`config.mk`:
```
export PLATFORM = asap7
export DESIGN_NAME = uart_rx_fifo
export DESIGN_NICKNAME = d
export VERILOG_FILES = /design/src/rtl/uart_rx_fifo.sv
export SDC_FILE = /design/constraint.sdc
export NUM_CORES = 1
export LEC_CHECK = 0
export ABC_AREA = 1
export BUFFER_PORTS_ARGS = -buffer_cell BUFx2_ASAP7_75t_R
export CAP_MARGIN = 10
export CORE_MARGIN = 2
export CORE_UTILIZATION = 37
export CORNER = WC
export DETAILED_ROUTE_END_ITERATION = 10
export GPL_TIMING_DRIVEN = 0
export PLACE_DENSITY = 0.58
export SLEW_MARGIN = 20
export SYNTH_ARGS = -nofsm -noshare
export SYNTH_HDL_FRONTEND = slang
export SYNTH_SLANG_ARGS = --single-unit
```
`constraint.sdc`:
```
# times in ps, capacitances in fF
create_clock -name clk_i -period 1640 [get_ports clk_i]
set_input_delay 246 -clock clk_i [delete_from_list [all_inputs] [get_ports clk_i]]
set_output_delay 246 -clock clk_i [all_outputs]
set_load 2 [all_outputs]
```
`src/rtl/uart_rx_fifo.sv`:
```
// ============================================================================
// Module   : uart_rx_fifo
// Purpose  : Receive buffer between the UART receive frontend and the register
//            block. Each entry holds a received data byte plus its parity and
//            stop-bit error flags. Reads are show-ahead: the head entry is
//            always presented on the outputs.
//            An entry that arrives when the FIFO is full is dropped, and the
//            sticky overrun flag is set.
// Optional : `define UART_RX_FIFO_THRESHOLD_EN adds thresh_i/thresh_o, a
//            registered fill-level request (count >= thresh_i, thresh_i != 0).
// Ports    :
//   clk_i, rst_ni          clock, asynchronous active-low reset
//   flush_i                synchronous clear of pointers, count and overrun
//   valid_i, data_i,       frame from the receive frontend (1-cycle pulse)
//   parity_err_i,
//   frame_err_i
//   pop_i                  consume the head entry (1-cycle pulse)
//   data_o, parity_err_o,  head entry, all zero while empty
//   frame_err_o
//   empty_o, full_o,       registered status derived from the entry count
//   level_o
//   overrun_o              sticky drop flag
//   overrun_clr_i          clears overrun_o; a coincident drop wins
//   thresh_i, thresh_o     only with UART_RX_FIFO_THRESHOLD_EN
// Revision : 1.0  initial release
// ============================================================================
`default_nettype none

module uart_rx_fifo #(
    parameter int DEPTH  = 16,
    parameter int DATA_W = 8
) (
    input  logic                       clk_i,
    input  logic                       rst_ni,
    input  logic                       flush_i,
    input  logic                       valid_i,
    input  logic [DATA_W-1:0]          data_i,
    input  logic                       parity_err_i,
    input  logic                       frame_err_i,
    input  logic                       pop_i,
    input  logic                       overrun_clr_i,
`ifdef UART_RX_FIFO_THRESHOLD_EN
    input  logic [$clog2(DEPTH):0]     thresh_i,
    output logic                       thresh_o,
`endif
    output logic [DATA_W-1:0]          data_o,
    output logic                       parity_err_o,
    output logic                       frame_err_o,
    output logic                       empty_o,
    output logic                       full_o,
    output logic [$clog2(DEPTH):0]     level_o,
    output logic                       overrun_o
);

    localparam int AW = $clog2(DEPTH);
    localparam int CW = AW + 1;
    localparam int EW = DATA_W + 2;

    // Entry layout: {parity_err, frame_err, data}
    logic [EW-1:0] r_mem [DEPTH];
    logic [AW-1:0] r_wptr;
    logic [AW-1:0] r_rptr;
    logic [CW-1:0] r_count;
    logic          r_overrun;

    logic          w_empty;
    logic          w_full;
    logic          w_push;
    logic          w_pop;
    logic          w_drop;
    logic [EW-1:0] w_head;

    assign w_empty = (r_count == '0);
    assign w_full  = (r_count == CW'(DEPTH));

    // A pop on a full FIFO frees the slot the push needs, so a push is only
    // refused when full with no pop. Flush discards any coincident frame.
    assign w_pop  = pop_i && !w_empty && !flush_i;
    assign w_push = valid_i && (!w_full || pop_i) && !flush_i;
    assign w_drop = valid_i && w_full && !pop_i && !flush_i;

    // Storage is not reset; the count gates what is visible.
    always_ff @(posedge clk_i) begin
        if (w_push) begin
            r_mem[r_wptr] <= {parity_err_i, frame_err_i, data_i};
        end
    end

    always_ff @(posedge clk_i or negedge rst_ni) begin
        if (!rst_ni) begin
            r_wptr    <= '0;
            r_rptr    <= '0;
            r_count   <= '0;
            r_overrun <= 1'b0;
        end else if (flush_i) begin
            r_wptr    <= '0;
            r_rptr    <= '0;
            r_count   <= '0;
            r_overrun <= 1'b0;
        end else begin
            if (w_push) begin
                r_wptr <= r_wptr + AW'(1);
            end
            if (w_pop) begin
                r_rptr <= r_rptr + AW'(1);
            end
            case ({w_push, w_pop})
                2'b10:   r_count <= r_count + CW'(1);
                2'b01:   r_count <= r_count - CW'(1);
                default: r_count <= r_count;
            endcase
            // Drop has priority so a clear racing a new overrun never hides it.
            if (w_drop) begin
                r_overrun <= 1'b1;
            end else if (overrun_clr_i) begin
                r_overrun <= 1'b0;
            end
        end
    end

    assign w_head       = r_mem[r_rptr];
    assign data_o       = w_empty ? '0   : w_head[DATA_W-1:0];
    assign frame_err_o  = w_empty ? 1'b0 : w_head[DATA_W];
    assign parity_err_o = w_empty ? 1'b0 : w_head[DATA_W+1];

    assign empty_o   = w_empty;
    assign full_o    = w_full;
    assign level_o   = r_count;
    assign overrun_o = r_overrun;

`ifdef UART_RX_FIFO_THRESHOLD_EN
    logic r_thresh;

    always_ff @(posedge clk_i or negedge rst_ni) begin
        if (!rst_ni) begin
            r_thresh <= 1'b0;
        end else begin
            r_thresh <= (r_count >= thresh_i) && (thresh_i != '0);
        end
    end

    assign thresh_o = r_thresh;
`endif

endmodule

`default_nettype wire

```
==> Word level (Yosys, flattened, before mapping) <==
Memories as Yosys holds them, arrays and structs flattened.
Index checks and enable logic that the tools add are counted.
{ "word_totals": {"regBits": 14, "mem_bits_rw": 160, "input_bits": 16, "output_inout_bits": 18, "elab_cells": 43, "memories": 1} }
{ "classes": {"add_sub_neg": 4, "n_eq_ne": 3, "muxes": 14, "reduce_logical": 17} }
{ "mem_list": {"columns": ["memory", "words", "width", "rd", "rd_ports_with_merged_regs", "write_ports", "line_no", "text"], "rows": [
  ["r_mem", 16, 10, 1, 0, 1, "60", "logic [EW-1:0] r_mem [DEPTH];"]
]} }
{ "op_table": {"columns": ["op", "count"], "rows": [
  ["two-way mux 4 bit", 4],
  ["case mux 5 bit (2 select lines)", 1],
  ["adder 4 x 1 -> 4 bit, second input constant", 2],
  ["two-way mux 8 bit", 1],
  ["logical AND 1 bit", 7],
  ["two-way mux 1 bit", 7],
  ["nonzero test 3 bit", 2],
  ["adder 5 x 1 -> 5 bit, second input constant", 1],
  ["== test 5 bit, second input constant", 1],
  ["logical NOT 5 bit", 1],
  ["two-way mux 5 bit", 1],
  ["subtractor 5 x 1 -> 5 bit, second input constant", 1],
  ["logical NOT 1 bit", 4],
  ["nonzero test 2 bit", 2],
  ["== test 2 x 1 -> 1 bit, second input constant", 1],
  ["== test 2 bit, second input constant", 1],
  ["logical OR 1 bit", 1]
]} }

==> Logic depth before layout (Yosys ltp) <==
Gate-level depths: netlist of the first run.
{ "logic_depth": {"ltp_word": 8, "mapped_depth": 12, "ltp_nobuf": 11} }

==> Least setup slack after synthesis of the first run <==
Ideal clock, no wire load.
{ "synth_path": {"path_type": "input port to flip-flop", "start": "input port flush_i", "end": "register r_count[3] (netlist: level_o[3])", "setup_time_ps": 12.3, "t_arrival_ps": 686.8, "required_time_ps": 1627.7, "path_slack_ps": 940.9, "cell_stages": 11, "path_buffers": 1, "cell_sequence": "BUFx6f INVx4 NAND2x1 INVx2 OAI21x1 NAND2x1 FAx1 FAx1 XNOR2x2 XOR2x1 AO21x1"} }
{ "synth_via": {"elab_chain_cells": 5, "word_cells_on_any_way": 8, "classes_between": "2 x eq/ne; 2 x mux; 4 x reduce/logical"} }
{ "synth_rtl": {"columns": ["element", "line_no", "text"], "rows": [
  ["start, declared", "35", "input logic flush_i,"],
  ["logical NOT 1 bit", "78, 79", null],
  ["logical AND 1 bit, on equally long branches", "78, 79", null],
  ["== test 2 x 1 -> 1 bit or == test 2 bit (tied branches)", "107", "case ({w_push, w_pop})"],
  ["case mux 5 bit (2 select lines)", "107", null],
  ["two-way mux 5 bit", "95", "end else if (flush_i) begin"],
  ["end signal, assigned", "108", "2'b10: r_count <= r_count + CW'(1);"],
  ["end signal, assigned", "109", "2'b01: r_count <= r_count - CW'(1);"],
  ["end signal, assigned", "110", "default: r_count <= r_count;"],
  ["end, declared", "63", "logic [CW-1:0] r_count;"]
]} }
Several ways; a longest one is shown, not always the timed one.
A chain may end at the register's enable or synchronous reset.

==> Final worst setup path of the first run <==
{ "layout_path": {"start": "register r_rptr[0]", "end": "output port data_o[5]"} }
{ "layout_via": {"elab_chain_cells": 2} }
{ "layout_rtl": {"columns": ["element", "line_no", "text"], "rows": [
  ["start, declared", "62", "logic [AW-1:0] r_rptr;"],
  ["start signal, assigned", "105", "r_rptr <= r_rptr + AW'(1);"],
  ["memory (16 x 10 bit)", null, null],
  ["two-way mux 8 bit", "122", "assign data_o = w_empty ? '0 : w_head[DATA_W-1:0];"],
  ["end, declared", "46", "output logic [DATA_W-1:0] data_o,"]
]} }
Every way passes these cells.

==> impl_metrics.tcl, run 1 <==
set metrics [dict create \
    drt_first_pass_iters 4 \
    synth_area_per_cell_um2 0.1281 \
    reg2reg_slack_ps 1009 \
    post_cts_resized 0 \
    numCtsBuffers 17 \
    grt-ovfl-total 0 \
    worstSetupPathType "reg -> out" \
    htree_num_levels 4 \
    crit_start "r_rptr[0]" \
    die_height_um 23.09 \
    crit_fanout 10 \
    p_switching_w 0.0001286 \
    synth-simple-area-share_pct 13.95 \
    period_share_pct 54.71 \
    pwr-share-comb_pct 39.8 \
    worstPathArrival_ps 651 \
    drc 0 \
    synth_warnings 1 \
    p_sw_share_pct 34.05 \
    cts_tree "built" \
    synth_flop_cell "DFFHQNx1" \
    worst_slew_pin_slew_ps 163.7 \
    drv_cap 0 \
    vias_per_cell 7.341 \
    timing.final.ws_setup_ps 742.8 \
    setup_viol 0 \
    grt_pass1_wl_um 4892 \
    initial_core_util_pct 37.52 \
    synth_compound_area_share_pct 36.36 \
    critPathLaunchType "register" \
    p_leak_nw 1871 \
    cts.sinks 174 \
    cts_root_buf "BUFx4" \
    max-slew-margin-rel_pct 48.86 \
    drive_gt1_share_pct 22.87 \
    placementRows 70 \
    grtUsageTotal_pct 7.595 \
    ir_worst_vdd_mv 0.7883 \
    cp.required_ps 1394 \
    synth-xor-area-share_pct 0.2488 \
    dp_hpwl_um 2452 \
    place_congestion 0.5768 \
    skew_ps 9.120 \
    syn_area_um2 134.8 \
    p_per_area_nw_per_um2 2548 \
    maxSlewViolCount 0 \
    multi_input_comb_area_um2 68.57 \
    ys_types 30 \
    finalHoldViolCount 0 \
    fillers 1836 \
    synth-seq-cells 174 \
    clkSlewWorstSetupHoldPaths_ps 25 \
    cts_setup_buffers 0 \
    synthAdderAreaFrac_pct 0.3028 \
    antenna_cells 0 \
    r2r-start "level_o[0]" \
    p_int_w 0.0002472 \
    synth_top_area_share_pct 34.61 \
    port_buffers 32 \
    yosys-top-cells-area "DFFHQNx1 (35%), OAI21x1 (18%), AO21x1 (15%), NAND2x2 (9.4%), INVx1 (5.1%)" \
    area_growth_pct 9.950 \
    fin_tns_setup_ps 0 \
    ctsHoldBuffers 0 \
    instances_no_fill 1268 \
    regArea_um2 51.96 \
    clockBufferDepth 2 \
    vias 9308 \
    max_freq_ghz 1.115 \
    power_frac_seq_pct 33.5 \
    power.share.clock_pct 26.7 \
    rsz0062_at_grt "no" \
    dp_cells 1237 \
    ys_seq_area_share_pct 38.55 \
    period_needed_ps 897.2 \
    ant_nets 0 \
    synth_comb_area_leader "compound AO/OA/AOI/OAI gates" \
    synthTopCellsByCount "AO21x1 (230), OAI21x1 (207), DFFHQNx1 (160), INVx1 (157), NAND2x2 (87)" \
    fin_nets 1134 \
    hp-class "reg -> reg" \
    grt_max_degree 17 \
    r2r_cells 10 \
    die-area_um2 533.0 \
    worstSetupEndpointType "output port" \
    core_um2 359.3 \
    grt_pass1_vias 8320 \
    async_reset_ff_share_pct 8.046 \
    wl_um 3350 \
    ioPinCount 34 \
    drtIter0Drc 131 \
    synthCells 1052 \
    fp.dieW_um 23.09 \
    wl_per_cell_um 2.642 \
    yosysTopAreaCell "DFFHQNx1" \
    pre_cts_slack_ps 889.9 \
    clk_latency_ps 130 \
    r2r_end "level_o[3]" \
    critical_path.endpoint "data_o[5]" \
    status "completed" \
    synth.most_common_cell "AO21x1" \
]
==> routing by layer <==
metal | wire length, um | GRT usage, % | vias up | share of wire, %
M5 | 53 | 1.374 | 0 | 1.6
M3 | 1695 | 15.75 | 434 | 51
M4 | 249 | 1.811 | 43 | 7.4
M6 | 0 | 0 | 0 | 0
M1 | - | - | 3553 | -
M2 | 1352 | 17.71 | 5278 | 40
M7 | 0 | 0 | - | 0
==> layout make-up <==
cell class / instances / area share [%]
Clock inverter: 4 / 0.1967
Tap cell: 140 / 2.754
Timing Repair Buffer: 32 / 1.574
Inverter: 160 / 4.771
Multi-Input combinational cell: 632 / 46.26
Tie cell: 14 / 0.4131
Buffer: 85 / 4.830
Sequential cell: 174 / 35.06
Clock buffer: 27 / 4.141
==> through the flow <==
| step | util, % | hold WS (ps) | total power (W) | area (um2) |
|---|---|---|---|---|
| after floorplan | - | 87.68 | 0.0002490 | 135.4 |
| after global placement | 39.47 | 90.65 | 0.0002797 | 141.8 |
| after detailed placement | 39.47 | 91.53 | 0.0002804 | 141.8 |
| after CTS | 41.26 | 91.95 | 0.0003791 | 148.2 |
| after global routing | 41.26 | 96.04 | 0.0003895 | 148.2 |
| final | 41.26 | 91.99 | 0.0003776 | 148.2 |
==> placed cells by master, fill, tap and decap left out, types with 5 or more instances in the layout <==
cell type,Yosys,final
BUFx6f,11,11
OA21x2,8,8
AOI21x1,25,25
BUFx2,63,97
OAI21x1,207,207
BUFx24,0,5
OR4x1,8,8
BUFx3,11,11
AO21x1,230,230
DFFASRHQNx1,14,14
TIEHIx1,1,14
DFFHQNx1,160,160
NOR2x1,14,14
INVx1,157,157
OR3x1,11,11
BUFx10,0,17
NAND2x2,87,87
NAND2x1,15,15
==> worst max-delay path: stages (launching register included) <==
cell,delay [ps]
DFFASRHQNx1,85
BUFx2,56
INVx1,50
BUFx2,66
BUFx2,68
AO21x1,42
AO21x1,47
AOI21x1,23
OA21x2,43
BUFx2,34
==> power groups by stage <==
stage	clock [W]	sequential [W]	combinational, W
final	0.000101	0.000127	0.000150
after detailed placement	0	0.000130	0.000150
after floorplan	0	0.000129	0.000120
after CTS	0.000102	0.000127	0.000151
after global routing	0.000105	0.000127	0.000157
after global placement	0	0.000130	0.000150
==> worst min path at each step <==
stage	slack, ps	startpoint	cells past startpoint	end
floorplan	88	r_mem[13][2]	3	r_mem[13][2]
global placement	91	r_mem[9][2]	3	r_mem[9][2]
detailed placement	92	r_mem[13][8]	3	r_mem[13][8]
CTS	92	r_mem[9][6]	3	r_mem[9][6]
global route	96	r_mem[7][0]	2	r_mem[7][0]
finish	92	r_mem[13][6]	3	r_mem[13][6]
==> cells by family (layout without fill, tap and decap cells) <==
group	Yosys count	after routing
flops	174	174
xor+xnor	2	2
buf+inv	245	308
other cells	1	14
fa+ha+maj	2	2
compound gates	477	477
simple gates	151	151
==> state kept, by name, summed over array words and instances (netlist names) <==
name,flops
r_mem,160
r_wptr,4
level_o,5
r_rptr,4
overrun_o,1
(Power assumes the default switching activity.)
==> run 2: changes to the inputs <==
--- a/config.mk
+++ b/config.mk
@@ -5,7 +5,7 @@
 export SDC_FILE = /design/constraint.sdc
 export NUM_CORES = 1
 export LEC_CHECK = 0
-export ABC_AREA = 1
+export ABC_AREA = 0
 export BUFFER_PORTS_ARGS = -buffer_cell BUFx2_ASAP7_75t_R
 export CAP_MARGIN = 10
 export CORE_MARGIN = 2
@@ -13,7 +13,7 @@
 export CORNER = WC
 export DETAILED_ROUTE_END_ITERATION = 10
 export GPL_TIMING_DRIVEN = 0
-export PLACE_DENSITY = 0.58
+export PLACE_DENSITY = 0.59
 export SLEW_MARGIN = 20
 export SYNTH_ARGS = -nofsm -noshare
 export SYNTH_HDL_FRONTEND = slang
==> constraint.sdc (replaced) <==
# times in ps, capacitances in fF
create_clock -name clk_i -period 830 [get_ports clk_i]
set_input_delay 124.5 -clock clk_i [delete_from_list [all_inputs] [get_ports clk_i]]
set_output_delay 124.5 -clock clk_i [all_outputs]
set_load 2 [all_outputs]
==> impl_metrics.tcl, run 2 <==
set metrics [dict create \
    ioPinCount 34 \
    drt_first_pass_iters 4 \
    post_cts_resized 0 \
    yosysTopAreaCell "DFFHQNx1" \
    place_congestion 0.5685 \
    grt_max_degree 18 \
    core_um2 312.7 \
    layout_commonest_cell "DFFHQNx1" \
    hp-class "in -> async" \
    total_power_w 0.0006583 \
    m2_length_um 1281 \
    synth_warnings 1 \
    wl_per_cell_um 2.709 \
    pwr-share-comb_pct 32.9 \
    fp.dieW_um 21.91 \
    p_sw_share_pct 32.10 \
    r2r_end "level_o[3]" \
    port_buffers 33 \
    die_height_um 21.91 \
    syn_area_um2 118.7 \
    cts.sinks 174 \
    period_needed_ps 752.5 \
    initial_core_util_pct 37.95 \
    setup_viol 0 \
    layout_common_cells "DFFHQNx1 (160), NOR2x1 (94), AO21x1 (81)" \
    maxSlewViolCount 0 \
    dr_wl_m4_um 200 \
    drtIter0Drc 250 \
    finalHoldViolCount 0 \
    dp_hpwl_um 2066 \
    timing.final.ws_setup_ps 77.55 \
    synthCells 849 \
    m3WireLength_um 1341 \
    htree_num_levels 4 \
    grt-ovfl-total 0 \
    grt_pass1_vias 7285 \
    status "completed" \
    cts_setup_buffers 0 \
    cts_root_buf "BUFx4" \
    ys_types 41 \
    max_freq_ghz 1.329 \
    drv_cap 0 \
    largest_reg_flops 160 \
    p_int_w 0.0004453 \
    synth_area_per_cell_um2 0.1398 \
    synth-seq-cells 174 \
    synth.most_common_cell "DFFHQNx1" \
    cts_tree "built" \
    yosys-top-cells-area "DFFHQNx1 (39%), NOR2x1 (6.9%), OA21x2 (6.5%), AO21x1 (6.0%), NAND2x1 (5.3%)" \
    worstPathArrival_ps 628 \
    synth_top_area_share_pct 39.31 \
    clkSlewWorstSetupHoldPaths_ps 28 \
    ant_nets 0 \
    period_share_pct 90.66 \
    worstSetupPathType "reg -> out" \
    r2r-start "level_o[1]" \
    p_switching_w 0.0002113 \
    top_register "r_mem" \
    synth_flop_cell "DFFHQNx1" \
    power.share.clock_pct 28.2 \
    p_per_area_nw_per_um2 4963 \
    power_frac_seq_pct 38.9 \
    die-area_um2 480.0 \
    reg2reg_slack_ps 251 \
    antenna_cells 0 \
    ys_seq_area_share_pct 43.78 \
    cp.required_ps 706 \
    grt_pass1_wl_um 4227 \
    rsz0062_at_grt "no" \
    skew_ps 9.089 \
    r2r_cells 8 \
    drc 0 \
    worstSetupEndpointType "output port" \
    p_leak_nw 1723 \
    pre_cts_slack_ps 217.2 \
    drive_gt1_share_pct 39.16 \
    synthTopCellsByCount "DFFHQNx1 (160), NOR2x1 (94), AO21x1 (81), OA21x2 (76), NAND2x1 (72)" \
    ir_worst_vdd_mv 1.734 \
    async_reset_ff_share_pct 8.046 \
    max-slew-margin-rel_pct 58.78 \
    clk_latency_ps 128 \
    worst_slew_pin_slew_ps 131.9 \
    crit_fanout 10 \
    fin_tns_setup_ps 0 \
    grtUsageTotal_pct 7.094 \
    vias_per_cell 7.791 \
    fin_nets 932 \
    critPathLaunchType "register" \
    vias 8235 \
    wl_um 2863 \
    numCtsBuffers 17 \
    clockBufferDepth 2 \
    placementRows 65 \
    utilization_pct 42.41 \
    area_growth_pct 11.76 \
    ctsHoldBuffers 0 \
]
==> run 2: how the worst max path moves through the flow <==
| stage | from | to | slack (ps) |
|---|---|---|---|
| after floorplan | level_o[1] | level_o[3] | 283 |
| after global placement | r_rptr[0] | parity_err_o | 221 |
| after detailed placement | r_rptr[0] | parity_err_o | 217 |
| final | r_rptr[0] | parity_err_o | 78 |
| after CTS | r_rptr[0] | parity_err_o | 78 |
| after global routing | r_rptr[0] | parity_err_o | 59 |
==> run 2: logic make-up after synthesis <==
| logic type | share of synthesized area [%] |
|---|---|
| other cells | 0.03686 |
| flops | 43.78 |
| xor+xnor | 0.6757 |
| simple gates | 20.74 |
| buf+inv | 6.990 |
| fa+ha+maj | 0.3440 |
| compound gates | 27.43 |
==> run 2: power groups by stage <==
stage                     logic [W]  registers [W]  clock network (W)
after floorplan            0.000169       0.000259                  0
after global placement     0.000217       0.000263                  0
after detailed placement   0.000217       0.000263                  0
after CTS                  0.000218       0.000256           0.000186
after global routing       0.000228       0.000258           0.000192
final                      0.000217       0.000256           0.000186
==> run 2: worst max-delay path, cell delays in order, from the launching register on <==
cell	delay [ps]
DFFASRHQNx1	101
INVx1	63
AND2x2	66
BUFx2	53
AO222x2	74
OA221x2	59
AOI211x1	35
BUFx2	46
==> run 2: cell type report <==
type,instances,area (um2)
clock buffers,21,4.651
fillers,1565,180.1
well taps,130,3.791
clock inverters,11,2.537
repair buffers,33,2.406
multi-input cells,575,58.38
flip-flops and latches,174,51.96
tie cells,14,0.6124
inverters,20,0.9331
plain buffers,79,7.363
==> run 2: stage by stage <==
stage | cell area, um2 | std cells | hold WS, ps
5_1_grt | 132.6 | 1057 | 2.995
2_1_floorplan | 119.3 | 862 | 92.91
6_report | 132.6 | 1057 | 4.469
4_1_cts | 132.6 | 1057 | 4.333
3_5_place_dp | 125.4 | 1025 | 95.29
3_3_place_gp | 125.4 | 1025 | 95.82
==> run 2: layer usage <==
layer / global-route usage, % / vias to the layer above / part of all wire, %
M1: - / 3081 / -
M2: 17.71 / 4748 / 45
M3: 13.69 / 367 / 47
M4: 1.849 / 39 / 7.0
M5: 1.154 / 0 / 1.4
M6: 0 / 0 / 0
M7: 0 / - / 0
==> run 3: changes to the inputs <==
--- a/config.mk
+++ b/config.mk
@@ -9,11 +9,11 @@
 export BUFFER_PORTS_ARGS = -buffer_cell BUFx2_ASAP7_75t_R
 export CAP_MARGIN = 10
 export CORE_MARGIN = 2
-export CORE_UTILIZATION = 37
+export CORE_UTILIZATION = 45
 export CORNER = WC
 export DETAILED_ROUTE_END_ITERATION = 10
 export GPL_TIMING_DRIVEN = 0
-export PLACE_DENSITY = 0.59
+export PLACE_DENSITY = 0.67
 export SLEW_MARGIN = 20
 export SYNTH_ARGS = -nofsm -noshare
 export SYNTH_HDL_FRONTEND = slang
==> impl_metrics.tcl, run 3 (synthesis results as in run 2) <==
set metrics [dict create \
    worstPathArrival_ps 614 \
    layout_commonest_cell "DFFHQNx1" \
    cp.required_ps 706 \
    largest_reg_flops 160 \
    skew_ps 9.258 \
    dr_wl_m4_um 262 \
    cts_root_buf "BUFx4" \
    worst_slew_pin_slew_ps 130.8 \
    finalHoldViolCount 0 \
    crit_fanout 10 \
    grt_max_degree 17 \
    grt_pass1_wl_um 4097 \
    vias_per_cell 7.876 \
    worstSetupEndpointType "output port" \
    slowest_stage "DFFASRHQNx1" \
    cts_tree "built" \
    drv_cap 0 \
    die-area_um2 409.6 \
    die_height_um 20.24 \
    clkSlewWorstSetupHoldPaths_ps 28 \
    fin_nets 933 \
    fp.dieW_um 20.24 \
    fillers 1274 \
    clk_latency_ps 128 \
    htree_num_levels 4 \
    critPathLaunchType "register" \
    m2_length_um 1130 \
    ant_nets 0 \
    hp-class "in -> async" \
    worstSetupPathType "reg -> out" \
    grt_pass1_vias 7344 \
    max_freq_ghz 1.354 \
    period_share_pct 89.01 \
    post_cts_resized 0 \
    wl_um 2739 \
    cpPeakStageDelay_ps 102 \
    clockBufferDepth 2 \
    drtIter0Drc 233 \
    antenna_cells 0 \
    r2r-start "level_o[1]" \
    area_growth_pct 11.40 \
    cpMostUsedCell "BUFx2" \
    status "completed" \
    grtUsageTotal_pct 7.998 \
    place_congestion 0.5861 \
    ioPinCount 34 \
    wl_per_cell_um 2.619 \
    m3WireLength_um 1302 \
    drc 0 \
    placementRows 59 \
    p_leak_nw 1743 \
    vias 8238 \
    numCtsBuffers 17 \
    r2r_end "level_o[3]" \
    reg2reg_slack_ps 252 \
    rsz0062_at_grt "no" \
    maxSlewViolCount 0 \
    timing.final.ws_setup_ps 91.24 \
    fin_tns_setup_ps 0 \
    initial_core_util_pct 46.14 \
    crit_chain "INVx1, AND2x2, BUFx2, AO222x2, OA221x2, AOI211x1, BUFx2" \
    drive_gt1_share_pct 39.22 \
    drt_first_pass_iters 4 \
    top_register "r_mem" \
    period_needed_ps 738.8 \
    max-slew-margin-rel_pct 59.14 \
    layout_common_cells "DFFHQNx1 (160), NOR2x1 (94), AO21x1 (81)" \
    core_um2 257.2 \
    dp_hpwl_um 1953 \
    setup_viol 0 \
    grt-ovfl-total 0 \
    cts.sinks 174 \
    pre_cts_slack_ps 226.9 \
    ir_worst_vdd_mv 2.549 \
    r2r_cells 8 \
    p_per_area_nw_per_um2 5096 \
    port_buffers 33 \
]
run 3: cell count changes in the layout (fill, tap and decap cells not counted), sizes merged:
cell / change
BUF: +3
INV: +2
CKINVDC: -4
run 3: how the worst max path moves through the flow:
stage	depth (start not counted)	start	slack (ps)	end
5_1_grt	7	r_rptr[0]	69	parity_err_o
3_5_place_dp	7	r_rptr[0]	227	parity_err_o
4_1_cts	7	r_rptr[0]	89	parity_err_o
6_report	7	r_rptr[0]	91	parity_err_o
2_1_floorplan	8	level_o[1]	283	level_o[3]
3_3_place_gp	7	r_rptr[0]	231	parity_err_o
run 3: where the power goes:
group	switching (W)	total, W	internal (W)	leakage [nW]
Combinational	0.000104	0.000214	0.000109	1050
Clock	0.0000804	0.000203	0.000123	139
Sequential	0.0000205	0.000256	0.000235	553
run 3: what timing repair did:
action / CTS / global route
endpoints found under the hold margin: 0 / 2
setup buffers: 0 / 0
hold buffers: 0 / 1
endpoints found under the setup margin: 0 / 0
run 3: worst max-delay path, delay by kind of cell, from the launching register on:
kind            cells  cell delay (ps)
simple gates        1               64
flops               1              102
buf+inv             3              157
compound gates      3              163
run 3: area by class of cell:
class	count	area [um2]	share of cell area, %
Clock inverter	9	1.283	0.9704
Multi-Input combinational cell	575	58.38	44.16
Clock buffer	23	5.759	4.356
Sequential cell	174	51.96	39.30
Buffer	79	7.363	5.569
Tap cell	118	3.441	2.603
Tie cell	14	0.6124	0.4632
Inverter	20	0.9331	0.7058
Timing Repair Buffer	34	2.479	1.875
run 3: metrics by stage:
step,power (W),hold WS (ps),utilization [%],area (um2),instances
finish,0.0006737,26.51,51.40,132.2,1046
global route,0.0006920,23.13,51.40,132.2,1046
CTS,0.0006752,4.156,51.37,132.1,1045
detailed placement,0.0004764,94.87,48.64,125.1,1013
global placement,0.0004764,95.13,48.64,125.1,1013
floorplan,0.0004280,92.91,-,119.3,862
run 3: metal layers:
metal,up-vias,global-route usage [%]
M6,0,0
M2,4663,19.63
M4,37,2.117
M1,3083,-
M3,453,15.72
M7,-,0
M5,2,1.377
